[src/rtl/fdsync_load_arb.sv]
`default_nettype none
// ============================================================================
//  Module      : fdsync_load_arb
//  Description : Two-requester arbiter in front of a shared load register.
//                IDLE -> LOAD -> ACK sequence per transfer with a registered
//                load strobe, registered data and a one-cycle ack pulse.
//                A tie is resolved round-robin (FAIR=1) or in favour of
//                requester 0 (FAIR=0).
//  Revision    : 1.0  initial release
// ============================================================================
module fdsync_load_arb #(
   parameter int WIDTH = 32,
   parameter int FAIR  = 1
) (
   input  logic             clk,
   input  logic             rst,
   input  logic             req0,
   input  logic [WIDTH-1:0] din0,
   output logic             ack0,
   input  logic             req1,
   input  logic [WIDTH-1:0] din1,
   output logic             ack1,
   output logic             ld,
   output logic [WIDTH-1:0] dout,
   output logic             busy,
   output logic             last
);

   localparam logic [1:0] c_IDLE = 2'd0;
   localparam logic [1:0] c_LOAD = 2'd1;
   localparam logic [1:0] c_ACK  = 2'd2;

   logic [1:0]       r_state;
   logic [1:0]       w_next;
   logic             r_win;
   logic             r_last;
   logic             r_ld;
   logic             r_ack0;
   logic             r_ack1;
   logic             r_busy;
   logic [WIDTH-1:0] r_dout;

   logic             w_any;
   logic             w_win_sel;
   logic             w_accept;
   logic             w_ld_nxt;
   logic             w_ack0_nxt;
   logic             w_ack1_nxt;
   logic             w_busy_nxt;

   // Winner selection; only meaningful while IDLE with at least one request.
   always_comb begin
      w_any     = req0 | req1;
      w_win_sel = 1'b0;
      if (req0 && req1) begin
         w_win_sel = (FAIR != 0) ? ~r_last : 1'b0;
      end else begin
         w_win_sel = req1;
      end
   end

   assign w_accept = (r_state == c_IDLE) && w_any;

   // State register.
   always_ff @(posedge clk or posedge rst) begin
      if (rst) begin
         r_state <= c_IDLE;
      end else begin
         r_state <= w_next;
      end
   end

   // Next-state logic: requests are looked at only in IDLE.
   always_comb begin
      w_next = c_IDLE;
      case (r_state)
         c_IDLE:  w_next = w_any ? c_LOAD : c_IDLE;
         c_LOAD:  w_next = c_ACK;
         c_ACK:   w_next = c_IDLE;
         default: w_next = c_IDLE;
      endcase
   end

   // Output decode from the upcoming state so the registered outputs line up
   // with the state they describe.
   always_comb begin
      w_ld_nxt   = (w_next == c_LOAD);
      w_ack0_nxt = (w_next == c_ACK) && !r_win;
      w_ack1_nxt = (w_next == c_ACK) &&  r_win;
      w_busy_nxt = (w_next != c_IDLE);
   end

   // Registered outputs, winner latch, captured data and last-served index.
   always_ff @(posedge clk or posedge rst) begin
      if (rst) begin
         r_ld   <= 1'b0;
         r_ack0 <= 1'b0;
         r_ack1 <= 1'b0;
         r_busy <= 1'b0;
         r_win  <= 1'b0;
         r_last <= 1'b1;
         r_dout <= '0;
      end else begin
         r_ld   <= w_ld_nxt;
         r_ack0 <= w_ack0_nxt;
         r_ack1 <= w_ack1_nxt;
         r_busy <= w_busy_nxt;
         if (w_accept) begin
            r_win  <= w_win_sel;
            r_dout <= w_win_sel ? din1 : din0;
         end
         if (r_state == c_ACK) begin
            r_last <= r_win;
         end
      end
   end

   assign ld   = r_ld;
   assign ack0 = r_ack0;
   assign ack1 = r_ack1;
   assign busy = r_busy;
   assign last = r_last;
   assign dout = r_dout;

endmodule
`default_nettype wire

[config.mk]
export PLATFORM = ihp-sg13g2
export DESIGN_NAME = fdsync_load_arb
export DESIGN_NICKNAME = d
export VERILOG_FILES = /design/src/rtl/fdsync_load_arb.sv
export SDC_FILE = /design/constraint.sdc
export NUM_CORES = 1
export LEC_CHECK = 0
export ABC_CLOCK_PERIOD_IN_PS = 1320
export BUFFER_PORTS_ARGS = -buffer_cell sg13g2_buf_2
export CAP_MARGIN = 20
export CORE_MARGIN = 20
export CORE_UTILIZATION = 50
export DETAILED_ROUTE_END_ITERATION = 16
export HOLD_SLACK_MARGIN = 0.06
export PLACE_DENSITY = 0.85
export SYNTH_ARGS = -nofsm -noshare
export SYNTH_HDL_FRONTEND = slang
export SYNTH_SLANG_ARGS = --single-unit
[constraint.sdc]
create_clock -name clk -period 1.32 [get_ports clk]
set_clock_uncertainty 0.2 [all_clocks]
set_input_delay 0.066 -clock clk [delete_from_list [all_inputs] [get_ports clk]]
set_output_delay 0.066 -clock clk [all_outputs]
set_load 0.02 [all_outputs]
==> results of run 1 <==
## layout make-up
class,instances,area (µm²)
clock buffer,9,131
clock inverter,1,5.44
fill,310,1480
inverter,38,214
multi-input combinational,143,1540
sequential,39,1910
timing repair buffer,227,2570
## cell usage after synthesis, types with 2 or more instances
cell type,number
sg13g2_dfrbpq_1,39
sg13g2_inv_1,36
sg13g2_and2_1,34
sg13g2_o21ai_1,33
sg13g2_a221oi_1,32
sg13g2_a22oi_1,32
sg13g2_buf_8,10
sg13g2_buf_2,7
sg13g2_buf_4,7
sg13g2_buf_1,3
sg13g2_nor2_1,3
sg13g2_nand2b_1,2
## path summary, 6_finish.rpt
path,end,startpoint,cells after the start,slack [ns]
max,dout[28]$_DFFE_PP0P_,din1[28],6,0.03
min,dout[27]$_DFFE_PP0P_,req1,4,0.08
max reg2reg,dout[25]$_DFFE_PP0P_,last$_DFFE_PP1P_,4,0.04
min reg2reg,ack1$_DFF_PP0_,r_win$_DFFE_PP0P_,1,0.08
max in group asynchronous,dout[4]$_DFFE_PP0P_,rst,5,0.13
min in group asynchronous,dout[9]$_DFFE_PP0P_,rst,3,0.37
## sequential cells by signal, indices dropped and copies added (netlist names)
| register | flops |
|---|---|
| r_win | 1 |
| dout | 32 |
| ack1 | 1 |
| busy | 1 |
| ack0 | 1 |
| last | 1 |
| r_state | 2 |
## metrics by stage
stage / setup WS (ns) / hold WS (ns) / util, % / total power, mW
2_1_floorplan: 0.167 / -0.0242 / - / 3.91
3_3_place_gp: 0.212 / 0.0428 / 64.1 / 4.47
3_5_place_dp: 0.136 / 0.0472 / 64.1 / 4.53
4_1_cts: 0.0444 / 0.0689 / 81.2 / 5.18
5_1_grt: 0.00341 / 0.0929 / 81.2 / 5.51
6_report: 0.0251 / 0.0768 / 81.2 / 5.25
## placed cells by master (no fill, tap or decap)
master / count
sg13g2_nor2b_2: 1
sg13g2_or2_2: 1
sg13g2_or2_1: 1
sg13g2_buf_8: 1
sg13g2_nand3_1: 1
sg13g2_inv_4: 1
sg13g2_inv_2: 1
sg13g2_buf_4: 13
sg13g2_nand2_2: 1
sg13g2_dfrbpq_1: 39
sg13g2_o21ai_1: 33
sg13g2_nor2b_1: 1
sg13g2_and2_1: 34
sg13g2_inv_1: 37
sg13g2_mux2_1: 1
sg13g2_buf_2: 113
sg13g2_a221oi_1: 32
sg13g2_buf_1: 35
sg13g2_a22oi_1: 32
sg13g2_nand2b_1: 2
sg13g2_nor2_1: 3
sg13g2_dlygate4sd3_1: 74
## metal layers
| metal | global-route usage (%) | routed length (µm) | vias up |
|---|---|---|---|
| Metal2 | 27.4 | 6570 | 1267 |
| Metal1 | - | - | 1344 |
| Metal3 | 14.1 | 5080 | 142 |
| Metal5 | 0 | 0 | - |
| Metal4 | 1.54 | 1070 | 0 |
## cell families after synthesis
logic type | Yosys count | synth area share [%]
AOI/OAI and AO/OA | 97 | 27.2
buffers and inverters | 65 | 15.6
and+or+nand+nor | 45 | 10.0
DFF | 39 | 46.8
muxes | 1 | 0.444
## power by group through the flow
| stage | sequential (mW) | combinational [mW] | clock, mW |
|---|---|---|---|
| 2_1_floorplan | 2.86 | 1.05 | 0 |
| 3_3_place_gp | 2.57 | 1.91 | 0 |
| 3_5_place_dp | 2.58 | 1.95 | 0 |
| 4_1_cts | 2.57 | 2.10 | 0.512 |
| 5_1_grt | 2.62 | 2.33 | 0.559 |
| 6_report | 2.58 | 2.16 | 0.510 |
## worst register-to-register path, stage delays in order (launching register included)
cell,delay [ns]
sg13g2_dfrbpq_1,0.20
sg13g2_nor2b_2,0.15
sg13g2_o21ai_1,0.11
sg13g2_dlygate4sd3_1,0.40
sg13g2_a22oi_1,0.09
## repair_timing
item	CTS	global route
hold endpoints to repair	38	0
hold buffers	74	0
setup buffers	0	0
resized for setup	0	0
==> metrics.md, run 1 <==
| Metric | Value |
|---|---|
| Minimum clock period | `1.29 ns` |
| Category of the worst setup path capture point | `register` |
| Maximum clock frequency | `a little under 800 MHz` |
| Power per cell area | `between 800 and 900 mW/mm²` |
| Worst min-delay path category | `input port to register` |
| Net count after synthesis | `between 300 and 400` |
| Sum of routed wire length over all layers | `around 13,000 µm` |
| Max-cap violations | `0` |
| Gate count after technology mapping | `approximately 250` |
| Worst-Margin Slew | `between 0.2 and 0.25 ns` |
| Clock slew seen by the registers of the worst setup and hold paths | `0.04 ns` |
| DRC errors left | `0` |
| Switching power | `~1.7 mW` |
| Chip Width | `130 µm` |
| Layout-stage area growth over the synthesis result | `55.8%` |
| Leading register cell type out of synthesis | `sg13g2_dfrbpq_1` |
| Number of max-slew violations in the final report | `0` |
| Maximum number of pins on one net before global-route repair | `9` |
| Cell area after placement | `0.00503 mm²` |
| Number of placement rows | `23` |
| Syn_area_per_cell | `~17 µm²` |
| Global placer's final weighted congestion | `0.576` |
| Number of warnings reported in the yosys synthesis log | `1` |
| Final worst path period share | `98.1%` |
| Worst Setup Start Kind | `input port` |
| CP max stage delay | `between 0.3 and 0.4 ns` |
| Cell chain of the critical path | `dlygate4sd3_1 -> buf_2 -> and2_1 -> dlygate4sd3_1 -> a221oi_1 -> a22oi_1` |
| Share of power burned in the clock network | `about a tenth` |
| Number of max-fanout violations in the final report | `0` |
| H-tree levels | `3` |
| Half-perimeter wire length of the detailed placement result | `between 8000 and 9000 µm` |
| Total via count after detailed routing | `between 2,000 and 3,000` |
| Share of the synthesized area in the top cell type | `between 40 and 50%` |
| Ant. Diodes | `0` |
| Vias in the first global route | `between 2,000 and 3,000` |
| Area of the core | `approximately 0.0078 mm²` |
| Total leakage power | `approximately 160 nW` |
| Largest area contributor in the netlist | `sg13g2_dfrbpq_1` |
| Combinational Power Share | `around two fifths` |
| Area of all placed cells without fillers | `~0.0064 mm²` |
| Iter 0 DRT Violations | `roughly 290` |
| Number of buffers added by the clock tree synthesis step | `9` |
| Arrival time reported for the critical path endpoint | `1.19 ns` |
| Iteration count of the initial detailed-routing pass | `4` |
| Required arrival time at the worst endpoint | `about 1.2 ns` |
| Sequential fraction of design power | `49.2%` |
| Register bit count reported by yosys | `39` |
| TritonCTS Sinks | `39` |
| Remaining antenna violation count after routing | `0` |
| Result of the run | `completed` |
| Top-level I/O count | `roughly 110` |
| Total die area | `between 0.015 and 0.02 mm²` |
| Share of layout cells above drive strength 1 | `28.9%` |
| Initial standard-cell utilization of the core | `a little over half` |
| Antenna violations before repair | `0` |
| Max_slew headroom | `between 90% and 100%` |
| Nets | `around 530` |
| Final cell count without fillers | `457` |
| Avg Vias per Cell | `6.02` |
| Post-route setup TNS | `0 ns` |
| Total number of tap cells | `0` |
| Kind of cell with the highest combined delay on the critical path | `buffers and inverters` |
| RSZ-0062 raised after global routing | `false` |
| Detailed-route wire length per cell | `27.8 µm` |
| Buffer type at the clock tree root | `sg13g2_buf_4` |
| Maximum number of buffers from clock root to sink | `2` |
| Max IR drop VDD | `0.00851 V` |
| Sequential fraction of the synthesis area | `a little under half` |
| Placed Instances | `between 300 and 400` |
| Number of unique standard cell types used by synthesis | `21` |
| Ranking of synthesized cells by area | `sg13g2_dfrbpq_1, sg13g2_a221oi_1, sg13g2_a22oi_1` |
| Clock network latency to the later pin of the worst-skew pair | `~0.22 ns` |
| Critical Setup Path Class | `input port to register` |
| Cell with the most instances on the worst path | `sg13g2_dlygate4sd3_1` |
| Count of input and output buffers | `about 100` |
| Grt ovf | `0` |
| Number of failing hold endpoints at the final stage | `0` |
| Crit Path Max Fanout | `1` |
| Number of buffer and inverter stages on the critical path | `3` |
| Internal cell power | `around 3.6 mW` |
| Fraction of power spent switching nets | `approximately a third` |
| DIE HEIGHT | `approximately 130 µm` |
| Clock tree from TritonCTS | `done` |
| Overall track demand over capacity in global routing | `10.3%` |
| Library cell contributing the largest single delay on the critical path | `sg13g2_dlygate4sd3_1` |
| Netlist area before placement | `between 0.004 and 0.005 mm²` |
| Finish-stage setup viols | `0` |
| Wire length of the first global-routing pass | `about 19,000 µm` |
No activity file was read; power rests on OpenSTA's default activity.
==> inputs of run 2 (changes only) <==
Settings changed: ABC_AREA set to 1, CORE_UTILIZATION 50 to 49.
==> run 2 against run 1 <==
Effect of this change: worst hold slack improved by 0.018 ns; total power fell by 4.0%; combinational power fell by 11%; register-to-register slack improved by 0.08 ns; sequential share of layout area rose by 1.5 points; sequential power barely moved; critical path depth rose by 2; non-clock buffer count fell by 20; global-route usage barely moved; die area fell by 2.1%; cell area fell by 4.7%; largest cell class unchanged; highest routed layer unchanged.
==> metrics.md, run 2 <==
| Metric | Value |
|---|---|
| Result of the run | `completed` |
| TritonCTS Sinks | `39` |
| H-tree levels | `3` |
| Power per cell area | `831 mW/mm²` |
| Vias in the first global route | `~2,600` |
| Finish-stage setup viols | `0` |
| Number of max-fanout violations in the final report | `0` |
| Ranking of synthesized cells by area | `sg13g2_dfrbpq_1, sg13g2_nand3_1, sg13g2_nand2_1` |
| Max_slew headroom | `between 90% and 100%` |
| Max IR drop VDD | `0.00786 V` |
| Ant. Diodes | `0` |
| Maximum number of buffers from clock root to sink | `2` |
| Grt ovf | `0` |
| Most common cell after layout, fill and taps aside | `sg13g2_buf_2` |
| Largest area contributor in the netlist | `sg13g2_dfrbpq_1` |
| Net count after synthesis | `333` |
| Maximum clock frequency | `between 700 and 800 MHz` |
| Arrival time reported for the critical path endpoint | `between 1 and 1.5 ns` |
| Sum of routed wire length over all layers | `approximately 12,000 µm` |
| Layout-stage area growth over the synthesis result | `56.2%` |
| Netlist area before placement | `between 0.003 and 0.004 mm²` |
| DIE HEIGHT | `~130 µm` |
| Avg Vias per Cell | `roughly 5.6` |
| Top-level I/O count | `~110` |
| Most used cells in the layout excluding fill and tap cells | `sg13g2_buf_2, sg13g2_dlygate4sd3_1, sg13g2_nand2_1` |
| Half-perimeter wire length of the detailed placement result | `a little under 8000 µm` |
| Required arrival time at the worst endpoint | `1.22 ns` |
| Iteration count of the initial detailed-routing pass | `5` |
| Category of the worst setup path capture point | `register` |
| Global placer's final weighted congestion | `roughly 0.55` |
| Initial standard-cell utilization of the core | `52.6%` |
| RSZ-0062 raised after global routing | `false` |
| Count of input and output buffers | `104` |
| Top metal layer carrying routed signals | `Metal4` |
| Share of layout cells above drive strength 1 | `27.5%` |
| Wire length of the first global-routing pass | `~18,000 µm` |
| Antenna violations before repair | `0` |
| Area of the core | `~0.0074 mm²` |
| Buffer type at the clock tree root | `sg13g2_buf_4` |
| Crit Path Max Fanout | `8` |
| Top-count cell post-synth | `sg13g2_nand2_1` |
| Clock network latency to the later pin of the worst-skew pair | `0.23 ns` |
| Total die area | `around 0.017 mm²` |
| Detailed-route wire length per cell | `26.2 µm` |
| Leading cell types by count after synthesis | `sg13g2_nand2_1, sg13g2_nand3_1, sg13g2_dfrbpq_1, sg13g2_inv_1, sg13g2_nand2b_1` |
| Gate count after technology mapping | `265` |
| Sequential fraction of the synthesis area | `about half` |
| Critical Setup Path Class | `input port to register` |
| Max-cap violations | `0` |
| Final worst path period share | `between 90% and 100%` |
| Worst Setup Start Kind | `input port` |
| Total leakage power | `approximately 140 nW` |
| Number of max-slew violations in the final report | `0` |
| Utilization after layout | `just over 80%` |
| Iter 0 DRT Violations | `between 150 and 200` |
| Number of failing hold endpoints at the final stage | `0` |
| Number of placement rows | `22` |
| Post-route setup TNS | `0 ns` |
| Worst min-delay path category | `register to register` |
| Number of unique standard cell types used by synthesis | `18` |
| Chip Width | `approximately 130 µm` |
| Total via count after detailed routing | `~2,600` |
| Share of the synthesized area in the top cell type | `between 40 and 50%` |
| Number of warnings reported in the yosys synthesis log | `1` |
| Metal4 wirelength from detailed routing | `1180 µm` |
| Clock tree from TritonCTS | `done` |
| Syn_area_per_cell | `~15 µm²` |
| Register bit count reported by yosys | `39` |
| Total routed wire length on the Metal2 layer | `around 6600 µm` |
| Nets | `roughly 530` |
| Remaining antenna violation count after routing | `0` |
| Flip-flop count of the largest register after layout | `32` |
| Number of buffers added by the clock tree synthesis step | `9` |
| Total length of routed Metal3 wires | `around 4400 µm` |
| Leading register cell type out of synthesis | `sg13g2_dfrbpq_1` |
| Total number of tap cells | `0` |
| Clock slew seen by the registers of the worst setup and hold paths | `~0.040 ns` |
| DRC errors left | `0` |
| Minimum clock period | `roughly 1.3 ns` |
| Maximum number of pins on one net before global-route repair | `9` |
| Worst-Margin Slew | `0.245 ns` |
| Overall track demand over capacity in global routing | `approximately 10%` |
## run 2: cell type report
| class | count | area, µm² |
|---|---|---|
| timing repair buffer | 207 | 2350 |
| inverter | 36 | 210 |
| sequential | 39 | 1910 |
| fill | 284 | 1320 |
| clock inverter | 1 | 5.44 |
| clock buffer | 9 | 131 |
| multi-input combinational | 173 | 1460 |
## run 2: path summary, 6_finish.rpt
| path | start | endpoint | depth (start not counted) | slack, ns |
|---|---|---|---|---|
| setup / recovery | req1 | dout[22]$_DFFE_PP0P_ | 8 | 0.04 |
| hold / removal | dout[28]$_DFFE_PP0P_ | dout[28]$_DFFE_PP0P_ | 2 | 0.09 |
| setup reg to reg | last$_DFFE_PP1P_ | dout[7]$_DFFE_PP0P_ | 8 | 0.12 |
| hold reg to reg | dout[28]$_DFFE_PP0P_ | dout[28]$_DFFE_PP0P_ | 2 | 0.09 |
| max in group asynchronous | rst | dout[3]$_DFFE_PP0P_ | 4 | 0.19 |
| min in group asynchronous | rst | dout[7]$_DFFE_PP0P_ | 3 | 0.41 |
## run 2: kinds of logic (layout without fill, tap and decap cells)
logic type / after synthesis / in the layout / share of synthesized area, %
flip-flops: 39 / 39 / 49.2
buffers and inverters: 53 / 253 / 13.3
AND/OR/NAND/NOR: 170 / 170 / 36.9
AO/OA/AOI/OAI: 3 / 3 / 0.701
## run 2: routing by layer
metal   up-vias  track usage, %
Metal2     1171            28.6
Metal1     1256               -
Metal4        0            1.92
Metal5        -               0
Metal3      169            12.7
## run 2: per-stage QoR
step                      cells  power, mW  setup WS [ns]  instance area, µm²  hold slack (ns)
final                       465       5.04         0.0411                6070           0.0948
after global routing        465       5.30       0.000600                6070            0.107
after CTS                   465       5.00         0.0428                6060           0.0966
after detailed placement    387       4.37          0.106                4810           0.0852
after global placement      387       4.30          0.195                4810           0.0805
after floorplan             265       3.78          0.167                3880          0.00549
## run 2: critical path, cell delays in order
cell and delay (ns):
sg13g2_dlygate4sd3_1 0.35, sg13g2_buf_2 0.12, sg13g2_nor2_2 0.05, sg13g2_nor3_2 0.12, sg13g2_buf_8 0.12, sg13g2_buf_1 0.16
sg13g2_nand3_1 0.13, sg13g2_nand2_1 0.07
## run 2: power breakdown
part	total, mW	switching, mW	internal [mW]
Combinational	1.93	1.11	0.812
Clock	0.507	0.255	0.252
Sequential	2.61	0.209	2.40
## run 2: timing repair
action / CTS / global route
setup buffers: 0 / 0
hold buffers: 68 / 0
setup endpoints to repair: 0 / 15
endpoints found under the hold margin: 37 / 0
gates resized for setup: 0 / 5
